This run uses the IHP SG13G2 PDK with a modified .lib file. The gates' delay, capacitance and power values were changed, so the results differ from those of the original IHP SG13G2. The other PDK files (.lef, .gds, wire RC) are unchanged.

==> src/rtl/sdram_test_ctrl_pkg.sv <==
// Shared definitions for the SDRAM exerciser: FSM state encoding,
// key and LED bit positions, error counter width.
package sdram_test_ctrl_pkg;

    typedef enum logic [2:0] {
        ST_IDLE = 3'd0,
        ST_WREQ = 3'd1,
        ST_RREQ = 3'd2,
        ST_RDAT = 3'd3,
        ST_TXB  = 3'd4,
        ST_TXG  = 3'd5,
        ST_RPT  = 3'd6
    } state_t;

    // key_vld bit positions
    localparam int unsigned KEY_WR  = 0;
    localparam int unsigned KEY_RD  = 1;
    localparam int unsigned KEY_VFY = 2;
    localparam int unsigned KEY_CLR = 3;

    // led bit positions
    localparam int unsigned LED_BUSY = 0;
    localparam int unsigned LED_PASS = 1;
    localparam int unsigned LED_FAIL = 2;
    localparam int unsigned LED_TO   = 3;

    localparam int unsigned ERR_W = 8;

    // States in which the watchdog accumulates
    function automatic logic is_wait_state(input state_t s);
        return (s == ST_WREQ) || (s == ST_RREQ) || (s == ST_RDAT) || (s == ST_TXB);
    endfunction

endpackage

==> src/rtl/sdram_test_ctrl_if.sv <==
// Bus bundle between the exerciser, the sdram_intf request port and UART TX.
//   master: exerciser side (drives requests, address/data, UART byte)
//   slave : sdram_intf + UART side (drives acks, read data, rdy)
interface sdram_test_ctrl_if #(
    parameter int unsigned DW = 16,
    parameter int unsigned AW = 13,
    parameter int unsigned BW = 2
);
    logic          wr_req;
    logic          rd_req;
    logic          wr_ack;
    logic          rd_ack;
    logic [BW-1:0] bank;
    logic [AW-1:0] addr;
    logic [DW-1:0] wdata;
    logic [DW-1:0] sd_data;
    logic          sd_data_vld;
    logic [7:0]    dout;
    logic          dout_vld;
    logic          rdy;

    modport master (
        output wr_req, rd_req, bank, addr, wdata, dout, dout_vld,
        input  wr_ack, rd_ack, sd_data, sd_data_vld, rdy
    );

    modport slave (
        input  wr_req, rd_req, bank, addr, wdata, dout, dout_vld,
        output wr_ack, rd_ack, sd_data, sd_data_vld, rdy
    );
endinterface

==> src/rtl/sdram_test_watchdog.sv <==
// Wait-state watchdog: counts enabled cycles, cleared by the owner on any
// state change or accepted request; flags when TO_CYC cycles have elapsed.
//   clk, rst_n : clock, synchronous active-low reset
//   clr        : restart the count
//   en         : count this cycle
//   timeout_c  : combinational, high in the TO_CYC-th enabled cycle
module sdram_test_watchdog
    import sdram_test_ctrl_pkg::*;
#(
    parameter int unsigned TO_CYC = 1000
) (
    input  logic clk,
    input  logic rst_n,
    input  logic clr,
    input  logic en,
    output logic timeout_c
);
    localparam int unsigned CW = $clog2(TO_CYC + 1);

    logic [CW-1:0] cnt;

    assign timeout_c = en && (cnt == CW'(TO_CYC - 1));

    // Cycle counter
    always_ff @(posedge clk) begin
        if (!rst_n) begin
            cnt <= '0;
        end else if (clr) begin
            cnt <= '0;
        end else if (en && !timeout_c) begin
            cnt <= cnt + CW'(1);
        end
    end

endmodule

==> src/rtl/sdram_test_ctrl.sv <==
// SDRAM exerciser: on key pulses writes a WORDS-long pattern, reads it back
// and dumps it MSB-first over UART, or verifies it and reports an error count.
//   clk, rst_n : clock, synchronous active-low reset
//   key_vld    : [0] write, [1] read+dump, [2] verify, [3] clear status
//   led        : [0] busy, [1] pass, [2] fail, [3] timeout
//   bus        : sdram_intf request/data port and UART TX byte port
module sdram_test_ctrl
    import sdram_test_ctrl_pkg::*;
#(
    parameter int unsigned    DW        = 16,
    parameter int unsigned    AW        = 13,
    parameter int unsigned    BW        = 2,
    parameter int unsigned    WORDS     = 8,
    parameter logic [AW-1:0]  BASE_ADDR = '0,
    parameter logic [BW-1:0]  BANK      = '0,
    parameter logic [DW-1:0]  PAT_BASE  = DW'('hA500),
    parameter int unsigned    TO_CYC    = 1000
) (
    input  logic              clk,
    input  logic              rst_n,
    input  logic [3:0]        key_vld,
    output logic [3:0]        led,
    sdram_test_ctrl_if.master bus
);
    localparam int unsigned NB  = DW / 8;
    localparam int unsigned BIW = (NB > 1) ? $clog2(NB) : 1;
    localparam int unsigned IW  = $clog2(WORDS + 1);

    state_t             state, state_nxt, take_state;
    logic [IW-1:0]      idx, idx_nxt;
    logic [ERR_W-1:0]   errs, errs_nxt;
    logic               verify, verify_nxt;
    logic [BIW-1:0]     byte_idx, byte_idx_nxt;
    logic [DW-1:0]      cap, cap_nxt;
    logic [3:0]         led_q, led_nxt;
    logic               wr_req_q, wr_req_nxt;
    logic               rd_req_q, rd_req_nxt;
    logic [AW-1:0]      addr_q, addr_nxt;
    logic [DW-1:0]      wdata_q, wdata_nxt;
    logic [BW-1:0]      bank_q, bank_nxt;
    logic [7:0]         dout_q, dout_nxt;
    logic               dout_vld_q, dout_vld_nxt;

    logic               last, wr_hit, rd_hit, take, timeout_c;
    logic               wd_en, wd_clr, start;

    assign last   = (idx == IW'(WORDS - 1));
    // An ack only counts while our own request is up
    assign wr_hit = bus.wr_ack && wr_req_q;
    assign rd_hit = bus.rd_ack && rd_req_q;
    // Read word arrives in RDAT, or together with the accepting ack
    assign take   = !timeout_c && bus.sd_data_vld &&
                    ((state == ST_RDAT) || ((state == ST_RREQ) && rd_hit));
    assign take_state = !verify ? ST_TXB : (last ? ST_RPT : ST_RREQ);
    assign start  = key_vld[KEY_WR] || key_vld[KEY_RD] || key_vld[KEY_VFY];

    assign wd_en  = is_wait_state(state);
    assign wd_clr = (state_nxt != state) || wr_hit || rd_hit;

    sdram_test_watchdog #(.TO_CYC(TO_CYC)) u_wd (
        .clk       (clk),
        .rst_n     (rst_n),
        .clr       (wd_clr),
        .en        (wd_en),
        .timeout_c (timeout_c)
    );

    // State register
    always_ff @(posedge clk) begin
        if (!rst_n) begin
            state <= ST_IDLE;
        end else begin
            state <= state_nxt;
        end
    end

    // Next-state logic
    always_comb begin
        state_nxt = state;
        if (timeout_c) begin
            state_nxt = ST_IDLE;
        end else begin
            case (state)
                ST_IDLE: begin
                    if (key_vld[KEY_CLR])     state_nxt = ST_IDLE;
                    else if (key_vld[KEY_WR]) state_nxt = ST_WREQ;
                    else if (start)           state_nxt = ST_RREQ;
                end
                ST_WREQ: if (wr_hit && last) state_nxt = ST_IDLE;
                ST_RREQ: if (rd_hit) state_nxt = bus.sd_data_vld ? take_state : ST_RDAT;
                ST_RDAT: if (bus.sd_data_vld) state_nxt = take_state;
                ST_TXB:  if (bus.rdy) state_nxt = ST_TXG;
                ST_TXG: begin
                    if (byte_idx != '0) state_nxt = ST_TXB;
                    else if (!last)     state_nxt = ST_RREQ;
                    else                state_nxt = ST_IDLE;
                end
                ST_RPT:  if (bus.rdy) state_nxt = ST_IDLE;
                default: state_nxt = ST_IDLE;
            endcase
        end
    end

    // Output / datapath next values (registered below)
    always_comb begin
        idx_nxt      = idx;
        errs_nxt     = errs;
        verify_nxt   = verify;
        byte_idx_nxt = byte_idx;
        cap_nxt      = cap;
        led_nxt      = led_q;
        dout_nxt     = dout_q;
        dout_vld_nxt = 1'b0;
        addr_nxt     = addr_q;
        wdata_nxt    = wdata_q;
        bank_nxt     = bank_q;

        if (timeout_c) begin
            led_nxt[LED_TO] = 1'b1;
        end else begin
            case (state)
                ST_IDLE: begin
                    if (key_vld[KEY_CLR]) begin
                        led_nxt[3:1] = 3'b000;
                    end else if (start) begin
                        led_nxt[3:1] = 3'b000;
                        idx_nxt      = '0;
                        errs_nxt     = '0;
                        verify_nxt   = !key_vld[KEY_WR] && !key_vld[KEY_RD];
                    end
                end
                ST_WREQ: begin
                    if (wr_hit) begin
                        idx_nxt = idx + IW'(1);
                        if (last) led_nxt[LED_PASS] = 1'b1;
                    end
                end
                ST_RREQ, ST_RDAT: begin
                    if (take) begin
                        if (verify) begin
                            if ((bus.sd_data != PAT_BASE + DW'(idx)) && (errs != '1))
                                errs_nxt = errs + ERR_W'(1);
                            if (!last) idx_nxt = idx + IW'(1);
                        end else begin
                            cap_nxt      = bus.sd_data;
                            byte_idx_nxt = BIW'(NB - 1);
                        end
                    end
                end
                ST_TXB: begin
                    if (bus.rdy) begin
                        dout_nxt     = 8'(cap >> {byte_idx, 3'b000});
                        dout_vld_nxt = 1'b1;
                    end
                end
                ST_TXG: begin
                    if (byte_idx != '0)  byte_idx_nxt = byte_idx - BIW'(1);
                    else if (!last)      idx_nxt = idx + IW'(1);
                    else                 led_nxt[LED_PASS] = 1'b1;
                end
                ST_RPT: begin
                    if (bus.rdy) begin
                        dout_nxt     = errs;
                        dout_vld_nxt = 1'b1;
                        if (errs == '0) led_nxt[LED_PASS] = 1'b1;
                        else            led_nxt[LED_FAIL] = 1'b1;
                    end
                end
                default: ;
            endcase
        end

        led_nxt[LED_BUSY] = (state_nxt != ST_IDLE);

        // Request drops for one cycle after every accepted ack
        wr_req_nxt = (state_nxt == ST_WREQ) && !wr_hit;
        rd_req_nxt = (state_nxt == ST_RREQ) && !rd_hit;

        if ((state_nxt == ST_WREQ) || (state_nxt == ST_RREQ)) begin
            addr_nxt = BASE_ADDR + AW'(idx_nxt);
            bank_nxt = BANK;
        end
        if (state_nxt == ST_WREQ) begin
            wdata_nxt = PAT_BASE + DW'(idx_nxt);
        end
    end

    // Output and datapath registers
    always_ff @(posedge clk) begin
        if (!rst_n) begin
            idx        <= '0;
            errs       <= '0;
            verify     <= 1'b0;
            byte_idx   <= '0;
            cap        <= '0;
            led_q      <= '0;
            wr_req_q   <= 1'b0;
            rd_req_q   <= 1'b0;
            addr_q     <= '0;
            wdata_q    <= '0;
            bank_q     <= '0;
            dout_q     <= '0;
            dout_vld_q <= 1'b0;
        end else begin
            idx        <= idx_nxt;
            errs       <= errs_nxt;
            verify     <= verify_nxt;
            byte_idx   <= byte_idx_nxt;
            cap        <= cap_nxt;
            led_q      <= led_nxt;
            wr_req_q   <= wr_req_nxt;
            rd_req_q   <= rd_req_nxt;
            addr_q     <= addr_nxt;
            wdata_q    <= wdata_nxt;
            bank_q     <= bank_nxt;
            dout_q     <= dout_nxt;
            dout_vld_q <= dout_vld_nxt;
        end
    end

    assign led          = led_q;
    assign bus.wr_req   = wr_req_q;
    assign bus.rd_req   = rd_req_q;
    assign bus.addr     = addr_q;
    assign bus.wdata    = wdata_q;
    assign bus.bank     = bank_q;
    assign bus.dout     = dout_q;
    assign bus.dout_vld = dout_vld_q;

endmodule
==> src/flat_wrapper.sv <==
// flat-port wrapper written by rule: the top's interface ports become plain ports
module sdram_test_ctrl_flat import sdram_test_ctrl_pkg::*;
#(
    parameter int unsigned    DW        = 16,
    parameter int unsigned    AW        = 13,
    parameter int unsigned    BW        = 2,
    parameter int unsigned    WORDS     = 8,
    parameter logic [AW-1:0]  BASE_ADDR = '0,
    parameter logic [BW-1:0]  BANK      = '0,
    parameter logic [DW-1:0]  PAT_BASE  = DW'('hA500),
    parameter int unsigned    TO_CYC    = 1000
)
  (clk, rst_n, key_vld, led, bus_wr_req, bus_rd_req, bus_bank, bus_addr, bus_wdata, bus_dout, bus_dout_vld, bus_wr_ack, bus_rd_ack, bus_sd_data, bus_sd_data_vld, bus_rdy);
  sdram_test_ctrl_if #(.DW(DW), .AW(AW), .BW(BW)) bus_i ();
  input  logic clk;
  input  logic rst_n;
  input  logic [3:0] key_vld;
  output logic [3:0] led;
  output wire logic [$bits(bus_i.wr_req)-1:0] bus_wr_req;
  output wire logic [$bits(bus_i.rd_req)-1:0] bus_rd_req;
  output wire logic [$bits(bus_i.bank)-1:0] bus_bank;
  output wire logic [$bits(bus_i.addr)-1:0] bus_addr;
  output wire logic [$bits(bus_i.wdata)-1:0] bus_wdata;
  output wire logic [$bits(bus_i.dout)-1:0] bus_dout;
  output wire logic [$bits(bus_i.dout_vld)-1:0] bus_dout_vld;
  input wire logic [$bits(bus_i.wr_ack)-1:0] bus_wr_ack;
  input wire logic [$bits(bus_i.rd_ack)-1:0] bus_rd_ack;
  input wire logic [$bits(bus_i.sd_data)-1:0] bus_sd_data;
  input wire logic [$bits(bus_i.sd_data_vld)-1:0] bus_sd_data_vld;
  input wire logic [$bits(bus_i.rdy)-1:0] bus_rdy;
  assign bus_wr_req = bus_i.wr_req;
  assign bus_rd_req = bus_i.rd_req;
  assign bus_bank = bus_i.bank;
  assign bus_addr = bus_i.addr;
  assign bus_wdata = bus_i.wdata;
  assign bus_dout = bus_i.dout;
  assign bus_dout_vld = bus_i.dout_vld;
  assign bus_i.wr_ack = bus_wr_ack;
  assign bus_i.rd_ack = bus_rd_ack;
  assign bus_i.sd_data = bus_sd_data;
  assign bus_i.sd_data_vld = bus_sd_data_vld;
  assign bus_i.rdy = bus_rdy;
  sdram_test_ctrl #(.DW(DW), .AW(AW), .BW(BW), .WORDS(WORDS), .BASE_ADDR(BASE_ADDR), .BANK(BANK), .PAT_BASE(PAT_BASE), .TO_CYC(TO_CYC)) u_core (.clk(clk), .rst_n(rst_n), .key_vld(key_vld), .led(led), .bus(bus_i));
endmodule
==> config.mk <==
export PLATFORM = ihp-sg13g2
export DESIGN_NAME = sdram_test_ctrl_flat
export DESIGN_NICKNAME = d
export VERILOG_FILES = /design/src/rtl/sdram_test_ctrl_pkg.sv /design/src/rtl/sdram_test_ctrl_if.sv /design/src/rtl/sdram_test_watchdog.sv /design/src/rtl/sdram_test_ctrl.sv /design/src/flat_wrapper.sv
export SDC_FILE = /design/constraint.sdc
export NUM_CORES = 1
export LEC_CHECK = 0
export BUFFER_PORTS_ARGS = -buffer_cell sg13g2_buf_2
export CORE_ASPECT_RATIO = 0.9
export CORE_MARGIN = 18
export CORE_UTILIZATION = 53
export CTS_BUF_LIST = sg13g2_buf_8
export CTS_CLUSTER_DIAMETER = 100
export DETAILED_ROUTE_END_ITERATION = 16
export GPL_TIMING_DRIVEN = 0
export LIB_FILES = /design/modified/sg13g2_stdcell_typ_1p20V_25C.lib
export PLACE_DENSITY = 0.79
export SLEW_MARGIN = 40
export SYNTH_ARGS = -nofsm -noshare
export SYNTH_HDL_FRONTEND = slang
export SYNTH_SLANG_ARGS = --single-unit
==> constraint.sdc <==
create_clock -name clk -period 2.6 [get_ports clk]
set_input_delay 0.26 -clock clk [delete_from_list [all_inputs] [get_ports clk]]
set_output_delay 0.26 -clock clk [all_outputs]
set_load 0.03 [all_outputs]
==> ihp-sg13g2_excerpts/config.mk <==
# Some lines of ihp-sg13g2/config.mk
# The design's config.mk overrides what is set with ?=.
export DONT_USE_CELLS += \
sg13g2_lgcp_1 \
sg13g2_sighold \
sg13g2_slgcp_1 \
sg13g2_dfrbp_2
export IO_PLACER_V ?= Metal2
export IO_PLACER_H ?= Metal3
export CORE_MARGIN ?= 17.5
export PLACE_DENSITY ?= 0.65
export MIN_ROUTING_LAYER    ?= Metal2
export MAX_ROUTING_LAYER    ?= Metal5
==> ihp-sg13g2_excerpts/tech.lef <==
# Some lines of ihp-sg13g2/lef/sg13g2_tech.lef
LAYER Metal1
  TYPE ROUTING ;
  DIRECTION HORIZONTAL ;
  PITCH 0.42 ;
  WIDTH 0.16 ;
END Metal1
LAYER Metal2
  TYPE ROUTING ;
  DIRECTION VERTICAL ;
  PITCH 0.48 ;
  WIDTH 0.20 ;
END Metal2
LAYER Metal3
  TYPE ROUTING ;
  DIRECTION HORIZONTAL ;
  PITCH 0.42 ;
  WIDTH 0.20 ;
END Metal3
LAYER Metal4
  TYPE ROUTING ;
  DIRECTION VERTICAL ;
  PITCH 0.48 ;
  WIDTH 0.20 ;
END Metal4
LAYER Metal5
  TYPE ROUTING ;
  DIRECTION HORIZONTAL ;
  PITCH 0.42 ;
  WIDTH 0.20 ;
END Metal5
# Some lines of ihp-sg13g2/lef/sg13g2_stdcell.lef
SITE CoreSite
  CLASS CORE ;
  SIZE 0.48 BY 3.78 ;
END CoreSite
==> ihp-sg13g2_excerpts/setRC.tcl <==
# Some lines of ihp-sg13g2/setRC.tcl
# kohm/um and pF/um, for estimates until the routed wires are extracted.
set_layer_rc -layer Metal2 -resistance 2.53519E-03 -capacitance 1.69121E-04
set_layer_rc -layer Metal3 -resistance 1.54329E-03 -capacitance 1.82832E-04
set_layer_rc -layer Metal4 -resistance 6.31424E-04 -capacitance 1.66454E-04
set_layer_rc -layer Metal5 -resistance 6.84051E-04 -capacitance 8.57431E-05
set_wire_rc -signal -resistance 2.07259E-03 -capacitance 1.73072E-04
set_wire_rc -clock -resistance 2.48603E-03 -capacitance 1.44812E-04
==> ihp-sg13g2_excerpts/modified/cells.lib <==
/* Modified .lib (not the original IHP SG13G2 values) */
/* Excerpt of the modified library that the flow read. Cells: for some kinds of gate, the type with
   the most total area after synthesis of run 1. Some cells of the worst setup path after synthesis
   of run 1 are included. Delay tables are given for some arcs of that path, cut to the rows and
   columns near its slews and loads. Where several tables fit an arc's edges, the slowest sets its
   delay; tables that set no delay on this path are left out. The other tables are samples, cut to
   their first index points. Other cells, attributes and tables are omitted. */
/* /design/modified/sg13g2_stdcell_typ_1p20V_25C.lib (modified) */
library (sg13g2_stdcell_typ_1p20V_25C) {
  delay_model : table_lookup;
  capacitive_load_unit (1,pf);
  leakage_power_unit : "1pW";
  time_unit : "1ns";
  voltage_unit : "1V";
  nom_voltage : 1.2;
  power_lut_template (POWER_7x7ds1) {
    variable_1 : input_transition_time;
    variable_2 : total_output_net_capacitance;
  }
  lu_table_template (TIMING_DELAY_7x7ds1) {
    variable_1 : input_net_transition;
    variable_2 : total_output_net_capacitance;
  }
  power_lut_template (passive_POWER_7x1ds1) {
    variable_1 : input_transition_time;
  }
  cell (sg13g2_a21oi_1) {
    area : 9.072;
    cell_leakage_power : 85.8578;
    pin (Y) {
      direction : "output";
      function : "!((A1*A2)+B1)";
      timing () {
        related_pin : "A1";
        timing_sense : negative_unate;
        timing_type : combinational;
        cell_rise (TIMING_DELAY_7x7ds1) {
          index_1 ("0.0186, 0.0966, 0.174");
          index_2 ("0.001, 0.0234, 0.039");
          values ( \
            "0.0558231, 0.212657, 0.319796", \
            "0.0864509, 0.251283, 0.358927", \
            "0.103217, 0.283758, 0.392771" \
          );
        }
      }
      internal_power () {
        related_pin : "B1";
        rise_power (POWER_7x7ds1) {
          index_1 ("0.0186, 0.0966");
          index_2 ("0.001, 0.0234");
          values ( \
            "0.00174178, 0.0020893", \
            "0.00169561, 0.00189601" \
          );
        }
      }
    }
    pin (A1) {
      direction : "input";
      capacitance : 0.00232072;
      rise_capacitance : 0.00229916;
      fall_capacitance : 0.00234228;
    }
    pin (A2) {
      direction : "input";
      capacitance : 0.00234811;
      rise_capacitance : 0.00238378;
      fall_capacitance : 0.00231243;
    }
    pin (B1) {
      direction : "input";
      capacitance : 0.00221628;
      rise_capacitance : 0.00227058;
      fall_capacitance : 0.002162;
    }
  }
  cell (sg13g2_and2_1) {
    area : 9.072;
    cell_leakage_power : 110.088;
    pin (X) {
      direction : "output";
      function : "(A*B)";
      timing () {
        related_pin : "B";
        timing_sense : positive_unate;
        timing_type : combinational;
        cell_fall (TIMING_DELAY_7x7ds1) {
          index_1 ("0.0186, 0.0966");
          index_2 ("0.001, 0.0234");
          values ( \
            "0.108757, 0.208798", \
            "0.172338, 0.27438" \
          );
        }
      }
    }
    pin (A) {
      direction : "input";
      capacitance : 0.00211032;
      rise_capacitance : 0.00211183;
      fall_capacitance : 0.00210881;
    }
    pin (B) {
      direction : "input";
      capacitance : 0.00210498;
      rise_capacitance : 0.00214928;
      fall_capacitance : 0.00206067;
    }
  }
  cell (sg13g2_buf_1) {
    area : 7.2576;
    cell_leakage_power : 58.468;
    pin (X) {
      direction : "output";
      function : "A";
    }
    pin (A) {
      direction : "input";
      capacitance : 0.00183335;
      rise_capacitance : 0.00185711;
      fall_capacitance : 0.00180958;
    }
  }
  cell (sg13g2_buf_8) {
    area : 23.5872;
    pin (X) {
      direction : "output";
      function : "A";
      timing () {
        related_pin : "A";
        timing_sense : positive_unate;
        timing_type : combinational;
        cell_rise (TIMING_DELAY_7x7ds1) {
          index_1 ("0.0186, 0.0966, 0.174");
          index_2 ("0.001, 0.1872, 0.312");
          values ( \
            "0.0838056, 0.193066, 0.258867", \
            "0.140518, 0.251543, 0.317119", \
            "0.177414, 0.291384, 0.35682" \
          );
        }
      }
    }
    pin (A) {
      direction : "input";
      capacitance : 0.00693828;
      rise_capacitance : 0.00705417;
      fall_capacitance : 0.0068224;
    }
  }
  cell (sg13g2_dfrbpq_1) {
    area : 48.9888;
    cell_leakage_power : 260.363;
    pin (Q) {
      direction : "output";
      function : "IQ";
      timing () {
        related_pin : "CLK";
        timing_sense : non_unate;
        timing_type : rising_edge;
        cell_rise (TIMING_DELAY_7x7ds1) {
          index_1 ("0.0186, 0.0966");
          index_2 ("0.001, 0.0234, 0.039");
          values ( \
            "0.243847, 0.345627, 0.4132", \
            "0.302457, 0.405135, 0.472889" \
          );
        }
      }
    }
    pin (CLK) {
      direction : "input";
      capacitance : 0.00293586;
      rise_capacitance : 0.00314751;
      fall_capacitance : 0.00268893;
      internal_power () {
        rise_power (passive_POWER_7x1ds1) {
          index_1 ("0.0186, 0.0966");
          values ( \
            "0.00883744, 0.0085284" \
          );
        }
      }
    }
    pin (D) {
      direction : "input";
      capacitance : 0.0015048;
      rise_capacitance : 0.0014941;
      fall_capacitance : 0.0015155;
    }
    pin (RESET_B) {
      direction : "input";
      capacitance : 0.00539186;
      rise_capacitance : 0.00540239;
      fall_capacitance : 0.00538308;
    }
    ff (IQ,IQN) {
      clear : "RESET_B'";
      clocked_on : "CLK";
      next_state : "D";
    }
  }
  cell (sg13g2_inv_1) {
    area : 5.4432;
    cell_leakage_power : 53.5527;
    pin (Y) {
      direction : "output";
      function : "!(A)";
      timing () {
        related_pin : "A";
        timing_sense : negative_unate;
        timing_type : combinational;
        cell_rise (TIMING_DELAY_7x7ds1) {
          index_1 ("0.0186, 0.0966");
          index_2 ("0.001, 0.0234");
          values ( \
            "0.03496, 0.144325", \
            "0.0677168, 0.216544" \
          );
        }
      }
    }
    pin (A) {
      direction : "input";
      capacitance : 0.00206456;
      rise_capacitance : 0.00210182;
      fall_capacitance : 0.00202731;
    }
  }
  cell (sg13g2_mux2_1) {
    area : 18.144;
    cell_leakage_power : 201.998;
    pin (X) {
      direction : "output";
      function : "(!S*A0)+(S*A1)";
      timing () {
        related_pin : "S";
        timing_sense : negative_unate;
        timing_type : combinational;
        when : "(A0 * !A1)";
        cell_fall (TIMING_DELAY_7x7ds1) {
          index_1 ("0.0186, 0.0966, 0.174");
          index_2 ("0.001, 0.0234, 0.039");
          values ( \
            "0.242562, 0.358197, 0.421419", \
            "0.300986, 0.416495, 0.47993", \
            "0.338216, 0.453518, 0.517214" \
          );
        }
      }
    }
    pin (A0) {
      direction : "input";
      capacitance : 0.00308641;
      rise_capacitance : 0.00313354;
      fall_capacitance : 0.00303927;
    }
    pin (A1) {
      direction : "input";
      capacitance : 0.00320192;
      rise_capacitance : 0.00324886;
      fall_capacitance : 0.00315498;
    }
    pin (S) {
      direction : "input";
      capacitance : 0.00560584;
      rise_capacitance : 0.00565721;
      fall_capacitance : 0.00555447;
    }
  }
  cell (sg13g2_nand2_1) {
    area : 7.2576;
    cell_leakage_power : 44.6851;
    pin (Y) {
      direction : "output";
      function : "!(A*B)";
    }
    pin (A) {
      direction : "input";
      capacitance : 0.00294365;
      rise_capacitance : 0.00298619;
      fall_capacitance : 0.0029011;
    }
    pin (B) {
      direction : "input";
      capacitance : 0.00303768;
      rise_capacitance : 0.00315795;
      fall_capacitance : 0.0029174;
    }
  }
  cell (sg13g2_nand3b_1) {
    area : 12.7008;
    pin (Y) {
      direction : "output";
      function : "!(!A_N*B*C)";
      timing () {
        related_pin : "B";
        timing_sense : negative_unate;
        timing_type : combinational;
        cell_rise (TIMING_DELAY_7x7ds1) {
          index_1 ("0.0186, 0.0966, 0.174");
          index_2 ("0.001, 0.0234");
          values ( \
            "0.053101, 0.169706", \
            "0.103808, 0.248632", \
            "0.131564, 0.312157" \
          );
        }
      }
    }
    pin (A_N) {
      direction : "input";
      capacitance : 0.00226701;
      rise_capacitance : 0.00229757;
      fall_capacitance : 0.00223644;
    }
    pin (B) {
      direction : "input";
      capacitance : 0.00303255;
      rise_capacitance : 0.00314037;
      fall_capacitance : 0.00292473;
    }
    pin (C) {
      direction : "input";
      capacitance : 0.00304964;
      rise_capacitance : 0.00317337;
      fall_capacitance : 0.0029259;
    }
  }
  cell (sg13g2_nor2_1) {
    area : 7.2576;
    cell_leakage_power : 74.6312;
    pin (Y) {
      direction : "output";
      function : "!(A+B)";
      timing () {
        related_pin : "A";
        timing_sense : negative_unate;
        timing_type : combinational;
        cell_rise (TIMING_DELAY_7x7ds1) {
          index_1 ("0.0186, 0.0966, 0.174");
          index_2 ("0.001, 0.0234, 0.039");
          values ( \
            "0.049079, 0.202313, 0.307354", \
            "0.0767644, 0.238727, 0.344122", \
            "0.0918076, 0.270499, 0.377238" \
          );
        }
      }
      internal_power () {
        related_pin : "B";
        rise_power (POWER_7x7ds1) {
          index_1 ("0.0186, 0.0966");
          index_2 ("0.001, 0.0234");
          values ( \
            "0.00236173, 0.00280347", \
            "0.00227354, 0.00253567" \
          );
        }
      }
    }
    pin (A) {
      direction : "input";
      capacitance : 0.00285824;
      rise_capacitance : 0.00283145;
      fall_capacitance : 0.00288503;
    }
    pin (B) {
      direction : "input";
      capacitance : 0.00274392;
      rise_capacitance : 0.0028132;
      fall_capacitance : 0.00267462;
    }
  }
  cell (sg13g2_o21ai_1) {
    area : 9.072;
    cell_leakage_power : 68.3856;
    pin (Y) {
      direction : "output";
      function : "!((A1+A2)*B1)";
      timing () {
        related_pin : "A1";
        timing_sense : negative_unate;
        timing_type : combinational;
        cell_rise (TIMING_DELAY_7x7ds1) {
          index_1 ("0.0186, 0.0966, 0.174");
          index_2 ("0.001, 0.0234");
          values ( \
            "0.0735256, 0.24599", \
            "0.104883, 0.281635", \
            "0.125272, 0.312142" \
          );
        }
      }
    }
    pin (A1) {
      direction : "input";
      capacitance : 0.00357384;
      rise_capacitance : 0.00367203;
      fall_capacitance : 0.00347566;
    }
    pin (A2) {
      direction : "input";
      capacitance : 0.00354104;
      rise_capacitance : 0.00373919;
      fall_capacitance : 0.00334288;
    }
    pin (B1) {
      direction : "input";
      capacitance : 0.00340221;
      rise_capacitance : 0.0034976;
      fall_capacitance : 0.00330682;
    }
  }
  cell (sg13g2_or2_1) {
    area : 9.072;
    cell_leakage_power : 63.1923;
    pin (X) {
      direction : "output";
      function : "(A+B)";
      timing () {
        related_pin : "A";
        timing_sense : positive_unate;
        timing_type : combinational;
        cell_fall (TIMING_DELAY_7x7ds1) {
          index_1 ("0.0186, 0.0966, 0.174");
          index_2 ("0.001, 0.0234, 0.039");
          values ( \
            "0.113129, 0.191999, 0.235953", \
            "0.148947, 0.228821, 0.272814", \
            "0.173966, 0.255893, 0.300224" \
          );
        }
      }
    }
    pin (A) {
      direction : "input";
      capacitance : 0.00214781;
      rise_capacitance : 0.00213959;
      fall_capacitance : 0.00215603;
    }
    pin (B) {
      direction : "input";
      capacitance : 0.00199849;
      rise_capacitance : 0.0020436;
      fall_capacitance : 0.00195338;
    }
  }
  cell (sg13g2_tiehi) {
    area : 7.2576;
    cell_leakage_power : 61.5501;
    pin (L_HI) {
      direction : "output";
      function : "1";
    }
  }
  cell (sg13g2_xor2_1) {
    area : 14.5152;
    cell_leakage_power : 199.602;
    pin (X) {
      direction : "output";
      function : "(A^B)";
      timing () {
        related_pin : "A";
        timing_sense : non_unate;
        timing_type : combinational;
        cell_rise (TIMING_DELAY_7x7ds1) {
          index_1 ("0.0186, 0.0966, 0.174");
          index_2 ("0.001, 0.0234");
          values ( \
            "0.0916129, 0.297441", \
            "0.13625, 0.349077", \
            "0.163566, 0.392543" \
          );
        }
      }
    }
    pin (A) {
      direction : "input";
      capacitance : 0.00436641;
      rise_capacitance : 0.00441837;
      fall_capacitance : 0.00431443;
    }
    pin (B) {
      direction : "input";
      capacitance : 0.00390306;
      rise_capacitance : 0.00396475;
      fall_capacitance : 0.00384138;
    }
  }
}
The following results are with the modified .lib, not the original.
# Cells and area after synthesis of run 1, for the excerpt's cell types
# synth_cell_usage
cell_type	n	total_area_um2
dfrbpq_1	67	3282.2
a21oi_1	60	544.3
nor2_1	45	326.6
o21ai_1	35	317.5
mux2_1	16	290.3
and2_1	30	272.2
buf_1	37	268.5
nand2_1	33	239.5
xor2_1	12	174.2
buf_8	5	117.9
nand3b_1	7	88.9
inv_1	15	81.6
or2_1	9	81.6
tiehi	1	7.3
other types (26)	124	1485.8
all cells	496	7578.5

# Slew, load and delay along the worst setup path after synthesis of run 1
# OpenSTA, ideal clock, no wires.
# synth_launch
path_kind	register to register
launch_clk_at_ns	0.0000
# synth_path_arcs
cell_type	pins	edge_in_out	input_slew_ns	fanout	load_cap_pF	arc_delay_ns
dfrbpq_1	CLK to Q	rise to rise	0.0000	4	0.0124	0.2814
and4_1	C to X	rise to rise	0.0948	1	0.0070	0.3290
buf_8	A to X	rise to rise	0.0967	4	0.0117	0.1470
nand4_1	C to Y	rise to fall	0.0349	1	0.0029	0.1811
buf_4	A to X	fall to fall	0.1473	7	0.0213	0.1960
or2_1	A to X	fall to fall	0.0538	1	0.0068	0.1499
buf_8	A to X	fall to fall	0.0546	5	0.0170	0.1288
nand3b_1	B to Y	fall to rise	0.0348	1	0.0031	0.0753
buf_4	A to X	rise to rise	0.0658	2	0.0281	0.1776
buf_16	A to X	rise to rise	0.0696	10	0.0566	0.1376
mux2_1	S to X	rise to fall	0.0452	1	0.0021	0.2680
and2_1	B to X	fall to fall	0.0580	1	0.0015	0.1432
# synth_capture
arrival_ns	2.2148
required_ns	2.4080
slack_ns	0.1932

The following results are with the modified .lib, not the original.
==> results of run 1 <==
## layer usage
layer / up-vias / share of wire (%) / track usage, %
Metal3: 142 / 44 / 14.8
Metal5: - / 0.22 / 0
Metal4: 6 / 4.5 / 0.0765
Metal2: 1807 / 52 / 22.6
Metal1: 2063 / - / -
## final cells by class
cell class | count | area [um2] | area share, %
clock inverter | 13 | 94.3 | 0.958
clock buffer | 17 | 401 | 4.07
multi-input combinational | 344 | 3500 | 35.5
buffer | 61 | 682 | 6.93
timing repair buffer | 115 | 1160 | 11.8
inverter | 16 | 92.5 | 0.940
tie | 86 | 624 | 6.34
sequential | 67 | 3290 | 33.5
## cell usage in the layout, fill, tap and decap left out, drive strengths merged, types with 8 or more instances in the layout
cell,instances
and2,30
nor2,50
dfrbpq,67
nor3,13
buf,192
nor4,9
o21ai,35
or2,9
xor2,12
nand4,8
mux2,16
tiehi,67
tielo,19
nand2b,16
inv,29
a21oi,60
nand2,34
## metrics by stage
step	cells	hold slack, ps	total power [mW]	TNS [ps]
3_5_place_dp	650	439	1.40	-10340
3_3_place_gp	630	429	1.39	0
5_1_grt	719	141	2.25	-235
6_report	719	159	2.17	0
2_1_floorplan	580	363	1.33	0
4_1_cts	699	144	2.14	0
## how the worst max path moves through the flow
| stage | startpoint | endpoint | cells after the start |
|---|---|---|---|
| after global routing | u_core.idx[0] | u_core.u_wd.cnt[7] | 11 |
| final | u_core.idx[0] | u_core.bus.addr[2] | 11 |
| after CTS | u_core.state[1] | u_core.bus.dout[4] | 11 |
| after global placement | u_core.u_wd.cnt[6] | u_core.cap[11] | 11 |
| after detailed placement | u_core.u_wd.cnt[6] | u_core.cap[14] | 12 |
| after floorplan | u_core.u_wd.cnt[6] | u_core.cap[0] | 11 |
## report_power, final
part	internal, mW	switching [mW]	total, mW
Combinational	0.116	0.170	0.287
Clock	0.419	0.316	0.735
Sequential	1.14	0.00871	1.15
Total	1.67	0.495	2.17
## worst max-delay path, stage by stage (launching register included)
cell	delay, ps
dfrbpq_2	310
buf_8	120
nand3_1	160
buf_2	190
or2_1	180
a221oi_1	360
buf_1	220
buf_1	110
and3_1	240
nor3_2	90
mux2_1	240
a21oi_1	100
## timing repair
action,CTS,global route
pin swaps,15,17
setup endpoints to repair,42,46
gates cloned,0,0
hold buffers,0,0
resized for setup,26,37
setup buffers,21,24
## flip-flops by register name, indices dropped and copies added, names as in the netlist
name	count
u_core.bus.dout	8
u_core.idx	4
u_core.errs	8
u_core.cap	16
u_core.bus.dout_vld	1
u_core.u_wd.cnt	10
u_core.state	3
u_core.verify	1
u_core.bus.addr	4
u_core.byte_idx	1
u_core.bus.rd_req	1
u_core.bus.wr_req	1
u_core.led	4
u_core.bus.wdata	5
## cells by family (layout without fill, tap and decap cells)
kind of cell	Yosys count	in the layout	share of synthesized area [%]
AOI/OAI and AO/OA	109	109	13.7
buffers and inverters	83	222	11.2
muxes	16	16	3.83
other	2	86	0.192
xor gates and xnor gates	16	16	3.06
and+or+nand+nor	203	203	24.7
DFF	67	67	43.3
==> results.json, run 1 <==
{
  "cts.reportedPaths.clkPinSlew_ps": 50,
  "synth_top_area_cell": "dfrbpq_1",
  "r2r_start": "u_core.idx[0]",
  "start_util_pct": 55.0,
  "fin_nets": 734,
  "netlist.area_leader.share_pct": 43.3,
  "r2r-end": "u_core.bus.addr[2]",
  "insertion_delay_ps": 340,
  "layout_setup_ws_ps": 67.7,
  "status": "finished with violations",
  "synthTopCellsByCount": "dfrbpq_1, a21oi_1, nor2_1, buf_1, o21ai_1",
  "max_cap_viol_count": 0,
  "core_um2": 13800,
  "whs_path_depth": 2,
  "ys_ff_latch": 67,
  "place.gp.congestion": 0.549,
  "cp.required_ps": 2720,
  "yosysWarnings": 1,
  "start_kind": "register",
  "p_per_area_nw_per_um2": 220,
  "slew_viol_final": 0,
  "syn2layout_area_growth_pct": 29.9,
  "cts_sinks": 67,
  "worst_slew_margin_rel_pct": 84.9,
  "max_freq_ghz": 0.395,
  "fp.dieW_um": 162,
  "endpoint_kind": "register",
  "postRouteAntennaNets": 0,
  "n_antenna_cell": 0,
  "htreeDepth": 4,
  "yosys-top-cells-area": "dfrbpq_1, a21oi_1, nor2_1, o21ai_1, mux2_1",
  "die_h_um": 149,
  "drt-metal2-wl_um": 8480,
  "hold_path_startpoint": "bus_rd_ack",
  "leakage_nw": 275,
  "dp_hpwl_um": 12200,
  "fin_crit_sh_pct": 97.4,
  "max-clock-path-buffers": 2,
  "cts_tree": "built",
  "io_buffers": 50,
  "grt_usage_pct": 9.12,
  "worstMarginPinSlew_ps": 379,
  "wire_per_inst_um": 22.9,
  "cts.root.buffer_cell": "buf_8",
  "first_pass_iters": 4,
  "ir_drop_mv": 5.26,
  "yosysMostFrequentCell": "dfrbpq_1",
  "ioPinCount": 72,
  "fin_worst_skew_ps": 4.79,
  "syn_inst": 496,
  "grt_max_degree": 17,
  "routed-wl-metal4_um": 736,
  "ys.flop_type": "dfrbpq_1",
  "netlist-cell-type-count": 40,
  "hold_viol": 0,
  "grt-ovfl-total": 0,
  "drv_fanout": 1,
  "drive_gt1_share_pct": 21.7,
  "nWellTaps": 0,
  "critPathKind": "reg2reg",
  "fin_crit_ps": 2530,
  "yosysSeqAreaShare_pct": 43.3,
  "grt_first_pass_wirelength_um": 25100,
  "dpl-instance-area_um2": 8790,
  "setup_viol": 0,
  "preCtsSetupSlack_ps": -471,
  "rows": 29,
  "hold_path.class": "in2reg",
  "design_area_um2": 9850,
  "vias_per_cell": 5.59,
  "drt_wl_total_um": 16400,
  "post_synth.cell_area_avg_um2": 15.3,
  "die_area_um2": 24200,
  "post-route-drc-count": 0,
  "antenna_found_initial": 0,
  "violations": "fanout limit",
  "postLayoutCoreUtil_pct": 71.4,
  "cts_buffers": 17,
  "n_fill_cell": 641,
  "drtIter0Drc": 317,
  "netlist_area_um2": 7580,
  "min_to": "u_core.bus.rd_req",
  "cp_max_fo": 4,
  "r2r_cells": 11,
  "reg2reg_slack_ps": 70,
  "crit_arrival_ps": 2650,
  "grt_pass1_vias": 3942,
  "metal3_length_um": 7190,
  "vias": 4018
}
(Power assumes the default switching activity.)
==> run 2: changes to the inputs <==
CELL_PAD_IN_SITES_DETAIL_PLACEMENT = 1   (was unset)
CELL_PAD_IN_SITES_GLOBAL_PLACEMENT = 1   (was unset)
CORE_UTILIZATION = 42   (was 53)
PLACE_DENSITY = unset   (was 0.79)
PLACE_DENSITY_LB_ADDON = 0.1   (was unset)
The following results are with the modified .lib, not the original.
==> run 2 against run 1 <==
  * The run ends with fanout limit, setup timing unresolved
  * Critical path depth is the same
  * Power rose by 1.3%
  * Clock power is 2% higher
  * Routed wire length up 15%
  * Combinational power up 5%
  * Design area rose by 1.3%
  * Non-clock buffer count is 10 higher
  * Highest routed layer unchanged
  * Count of clock-buffer cells in the layout is the same
  * Final cell count up 1.4%
  * Die area up 20%
  * Via count increased by 0.95%
  * Core utilization decreased by 15 points
==> results.json, run 2 (synthesized netlist as in run 1, its figures left out) <==
{
  "metal4_usage_pct": 0.142,
  "start_util_pct": 43.1,
  "cp.required_ps": 2740,
  "worstMarginPinSlew_ps": 548,
  "nWellTaps": 0,
  "grt-ovfl-total": 0,
  "grt-busiest-layer": "Metal2",
  "vias_per_cell": 5.56,
  "fin_crit_ps": 2690,
  "rows": 33,
  "fin_nets": 744,
  "die_h_um": 163,
  "max_cap_viol_count": 0,
  "fin_worst_skew_ps": 7.58,
  "layout_setup_ws_ps": -91.8,
  "hold_viol": 0,
  "endpoint_kind": "register",
  "syn2layout_area_growth_pct": 31.7,
  "cts_sinks": 67,
  "post-route-drc-count": 0,
  "hold_path.class": "in2reg",
  "io_buffers": 50,
  "ir_drop_mv": 3.62,
  "grt_max_degree": 17,
  "holdBufCountCts": 0,
  "cts.root.buffer_cell": "buf_8",
  "critical_path.cell_chain": "buf_8 > nand2b_1 > nor2_1 > a221oi_1 > buf_1 > or4_1 > o21ai_1 > nand4_1 > buf_4 > buf_16 > nor2_1",
  "n_antenna_cell": 0,
  "start_kind": "register",
  "pwr-share-clk_pct": 34.2,
  "cp_max_fo": 8,
  "core_um2": 17600,
  "switching_share_pct": 23.7,
  "drv_fanout": 1,
  "setup_viol": 11,
  "ioPinCount": 72,
  "rsz0062_at_grt": "true",
  "final_common_cell": "buf_1",
  "crit_arrival_ps": 2840,
  "crit_family": "simple AND/OR/NAND/NOR gates",
  "critPathKind": "reg2reg",
  "hold_slack_ps": 154,
  "status": "finished with violations",
  "dpl-instance-area_um2": 8790,
  "critPathMaxStageDelay_ps": 320,
  "drtIter0Drc": 259,
  "die_area_um2": 29000,
  "p_comb_share_pct": 13.7,
  "leakage_nw": 426,
  "r2r_cells": 11,
  "layout_common_cells": "buf_1, tiehi, buf_2",
  "preCtsSetupSlack_ps": -536,
  "insertion_delay_ps": 340,
  "place.gp.congestion": 0.515,
  "largest_reg_flops": 16,
  "wire_per_inst_um": 26.0,
  "antenna_found_initial": 0,
  "vias": 4056,
  "reg_top3": "u_core.cap x16, u_core.u_wd.cnt x10",
  "dp_cells": 650,
  "fp.dieW_um": 178,
  "cts.reportedPaths.clkPinSlew_ps": 50,
  "top_register": "u_core.cap",
  "max-clock-path-buffers": 2,
  "drive_gt1_share_pct": 21.9,
  "worst-path-buf-inv": 4,
  "whs_path_depth": 2,
  "setup_tns_ps": -767,
  "p_per_area_nw_per_um2": 220,
  "p_int_mw": 1.67,
  "design_area_um2": 9980,
  "fin_crit_sh_pct": 104,
  "worst_slew_margin_rel_pct": 78.1,
  "cts_buffers": 17,
  "htreeDepth": 4,
  "final-instance-count-excl-fill": 729,
  "cp_num_cells": 11,
  "max_freq_ghz": 0.371,
  "seq_power_share_pct": 52.1,
  "dp_hpwl_um": 13800,
  "slew_viol_final": 0,
  "grt_usage_pct": 8.71,
  "first_pass_iters": 4,
  "use_metal2_pct": 21.0,
  "slowest_stage": "dfrbpq_2",
  "grt_first_pass_wirelength_um": 28200,
  "grt_util_metal3_pct": 14.5,
  "drt_wl_total_um": 18900,
  "cts_tree": "built",
  "power_switching_uw": 521,
  "postRouteAntennaNets": 0,
  "worst_path_most_repeated_cell": "nor2_1",
  "grt_pass1_vias": 4151,
  "violations": "fanout limit, setup timing"
}
[run 2: final cells by class]
| type | instances | area [um2] |
|---|---|---|
| fillers | 1247 | 7620 |
| multi-input cells | 344 | 3500 |
| flip-flops and latches | 67 | 3290 |
| repair buffers | 125 | 1270 |
| plain buffers | 61 | 706 |
| tie cells | 86 | 624 |
| clock buffers | 17 | 401 |
| clock inverters | 13 | 94.3 |
| inverters | 16 | 92.5 |
[run 2: per-layer routing]
metal | wire, um | vias up
Metal4 | 624 | 2
Metal5 | 7 | -
Metal2 | 9830 | 1855
Metal1 | - | 2083
Metal3 | 8470 | 116
[run 2: path summary, 6_finish.rpt]
check,startpoint,end,slack (ps)
hold reg to reg,u_core.led[1],u_core.led[1],450
hold / removal,bus_rd_ack,u_core.bus.rd_req,150
setup reg to reg,u_core.state[1],u_core.u_wd.cnt[6],-90
setup / recovery,u_core.state[1],u_core.u_wd.cnt[6],-90
[run 2: power by group through the flow]
stage | Clock [mW] | Sequential (mW) | Combinational, mW
2_1_floorplan | 0 | 1.17 | 0.156
6_report | 0.750 | 1.14 | 0.300
4_1_cts | 0.762 | 1.14 | 0.266
5_1_grt | 0.818 | 1.14 | 0.327
3_5_place_dp | 0 | 1.16 | 0.247
3_3_place_gp | 0 | 1.16 | 0.237
[run 2: stage by stage]
step	power [mW]	utilization [%]
floorplan	1.33	-
global placement	1.40	49.1
detailed placement	1.41	49.9
CTS	2.17	54.4
global route	2.29	56.7
finish	2.19	56.7
[run 2: timing repair]
item / CTS / global route
pin swaps: 15 / 24
resized for setup: 36 / 35
setup buffers: 21 / 34
endpoints found under the setup margin: 46 / 44
==> run 3: changes to the inputs <==
ABC_AREA = 1   (was unset)
ABC_CLOCK_PERIOD_IN_PS = 2600   (was unset)
CORE_UTILIZATION = 41   (was 42)
The following results are with the modified .lib, not the original.
==> run 3 against run 2 <==
  * The run ends with fanout limit unresolved
  * Non-clock buffer count decreased by 67
  * Global-route usage is 0.39 points lower
  * Hold slack gained 24 ps
  * Count of clock-buffer cells in the layout unchanged
  * Final cell count up 4.8%
==> results.json, run 3 <==
{
  "htreeDepth": 4,
  "wire_per_inst_um": 23.4,
  "dp_hpwl_um": 14300,
  "first_pass_iters": 4,
  "slew_viol_final": 0,
  "cts_sinks": 67,
  "max_freq_ghz": 0.415,
  "grt_pass1_vias": 4349,
  "layout_common_cells": "nor2_1, inv_1, a21oi_1",
  "grt_max_degree": 17,
  "fin_crit_ps": 2410,
  "cts.reportedPaths.clkPinSlew_ps": 50,
  "cts_buffers": 17,
  "rows": 34,
  "place.gp.congestion": 0.505,
  "reg_top3": "u_core.cap x16, u_core.u_wd.cnt x10",
  "fp.dieW_um": 180,
  "insertion_delay_ps": 340,
  "hold_path.class": "in2reg",
  "netlist_area_um2": 7670,
  "hold_viol": 0,
  "fin_worst_skew_ps": 7.82,
  "fin_crit_sh_pct": 92.7,
  "cp_max_fo": 8,
  "grt_first_pass_wirelength_um": 28800,
  "leakage_nw": 510,
  "multi_input_area_um2": 3360,
  "top_register": "u_core.cap",
  "fin_nets": 779,
  "status": "finished with violations",
  "vias": 4014,
  "n_antenna_cell": 0,
  "core_um2": 18400,
  "die_h_um": 166,
  "post-route-drc-count": 0,
  "dp_cells": 723,
  "netlist.area_leader.share_pct": 42.8,
  "syn_inst": 572,
  "postRouteAntennaNets": 0,
  "drt_wl_total_um": 17900,
  "p_per_area_nw_per_um2": 239,
  "holdBufCountCts": 0,
  "violations": "fanout limit",
  "whs_path_depth": 3,
  "drive_gt1_share_pct": 20.0,
  "crit_arrival_ps": 2550,
  "max_cap_viol_count": 0,
  "antenna_found_initial": 0,
  "ir_drop_mv": 3.68,
  "worstMarginPinSlew_ps": 404,
  "netlist-cell-type-count": 36,
  "drv_fanout": 1,
  "r2r_cells": 10,
  "dpl-instance-area_um2": 8860,
  "io_buffers": 51,
  "worst_slew_margin_rel_pct": 83.9,
  "synthTopCellsByCount": "nor2_1, inv_1, a21oi_1, dfrbpq_1, nor3_1",
  "syn2layout_area_growth_pct": 23.2,
  "synth_top_area_cell": "dfrbpq_1",
  "max-clock-path-buffers": 2,
  "cp.required_ps": 2740,
  "cts_tree": "built",
  "post_synth.cell_area_avg_um2": 13.4,
  "layout_setup_ws_ps": 191,
  "largest_reg_flops": 16,
  "register_area_um2": 3280,
  "nWellTaps": 0,
  "yosysMostFrequentCell": "nor2_1",
  "setup_viol": 0,
  "grt-ovfl-total": 0,
  "final_common_cell": "nor2_1",
  "design_area_um2": 9460,
  "hold_slack_ps": 178,
  "yosys-top-cells-area": "dfrbpq_1, a21oi_1, nor2_1, inv_1, nor3_1",
  "vias_per_cell": 5.25,
  "preCtsSetupSlack_ps": -50.2,
  "drtIter0Drc": 189,
  "start_util_pct": 41.6,
  "yosysWarnings": 1,
  "n_fill_cell": 1376,
  "critPathKind": "reg2reg",
  "die_area_um2": 29900,
  "endpoint_kind": "register",
  "final-instance-count-excl-fill": 764,
  "yosysSeqAreaShare_pct": 42.8,
  "ys.flop_type": "dfrbpq_1",
  "ys_ff_latch": 67,
  "grt_usage_pct": 8.32,
  "start_kind": "register",
  "cts.root.buffer_cell": "buf_8",
  "ioPinCount": 72
}
run 3: cell types whose count changed in the layout (fill, tap and decap cells not counted), moves of 10 or more:
cell      delta
a21oi_1     +16
and2_1      -29
buf_1       -36
buf_4       -11
buf_8       -11
inv_1       +66
mux2_1      -16
nand2b_1    -14
nor2_1      +44
nor3_1      +37
xor2_1      -10
run 3: through the flow:
stage / TNS, ps / util [%] / power, mW
6_report: 0 / 51.3 / 2.26
5_1_grt: -13.1 / 51.3 / 2.36
4_1_cts: 0 / 50.8 / 2.27
3_5_place_dp: -308 / 48.1 / 1.52
3_3_place_gp: 0 / 47.4 / 1.51
2_1_floorplan: 0 / - / 1.42
run 3: where the power goes:
group	switching [mW]	internal [mW]	total (mW)
Combinational	0.218	0.114	0.333
Sequential	0.0188	1.16	1.18
Clock	0.325	0.419	0.744
Total	0.562	1.69	2.26
run 3: area by class of cell:
type | instances | share of cell area (%)
plain buffers | 41 | 4.47
clock buffers | 17 | 4.24
clock inverters | 13 | 0.998
inverters | 95 | 6.29
multi-input cells | 367 | 35.6
flip-flops and latches | 67 | 34.7
tie cells | 86 | 6.60
repair buffers | 78 | 7.12
run 3: path summary, 6_finish.rpt:
check,startpoint,to,slack [ps]
min,bus_sd_data[4],u_core.cap[4],180
max reg2reg,u_core.state[1],u_core.cap[13],190
min reg2reg,u_core.led[3],u_core.led[3],460
max,u_core.state[1],u_core.cap[13],190
run 3: layer usage:
metal | track usage (%) | wire, um | up-vias
Metal5 | 0 | 0 | -
Metal4 | 0.0597 | 294 | 0
Metal3 | 12.8 | 7690 | 51
Metal2 | 21.5 | 9870 | 1824
Metal1 | - | - | 2139
run 3: worst max-delay path, cell delays in order (launching register included):
cell and delay (ps):
dfrbpq_1 310, buf_16 150, nor2_2 100, xnor2_1 280, nor3_2 120, buf_2 240
nor2_2 220, buf_1 220, buf_1 330, o21ai_1 140, a21oi_1 90
run 3: logic make-up after synthesis:
| logic type | count (synthesis) | synth area share, % |
|---|---|---|
| flip-flops | 67 | 42.8 |
| buffers and inverters | 136 | 13.3 |
| other | 2 | 0.189 |
| AO/OA/AOI/OAI | 114 | 13.8 |
| XOR/XNOR | 13 | 2.46 |
| AND/OR/NAND/NOR | 240 | 27.6 |
run 3: what timing repair did:
item | in CTS | in global routing
setup endpoints to repair | 17 | 41
resized for setup | 2 | 5
setup buffers | 0 | 11
pin swaps | 0 | 5
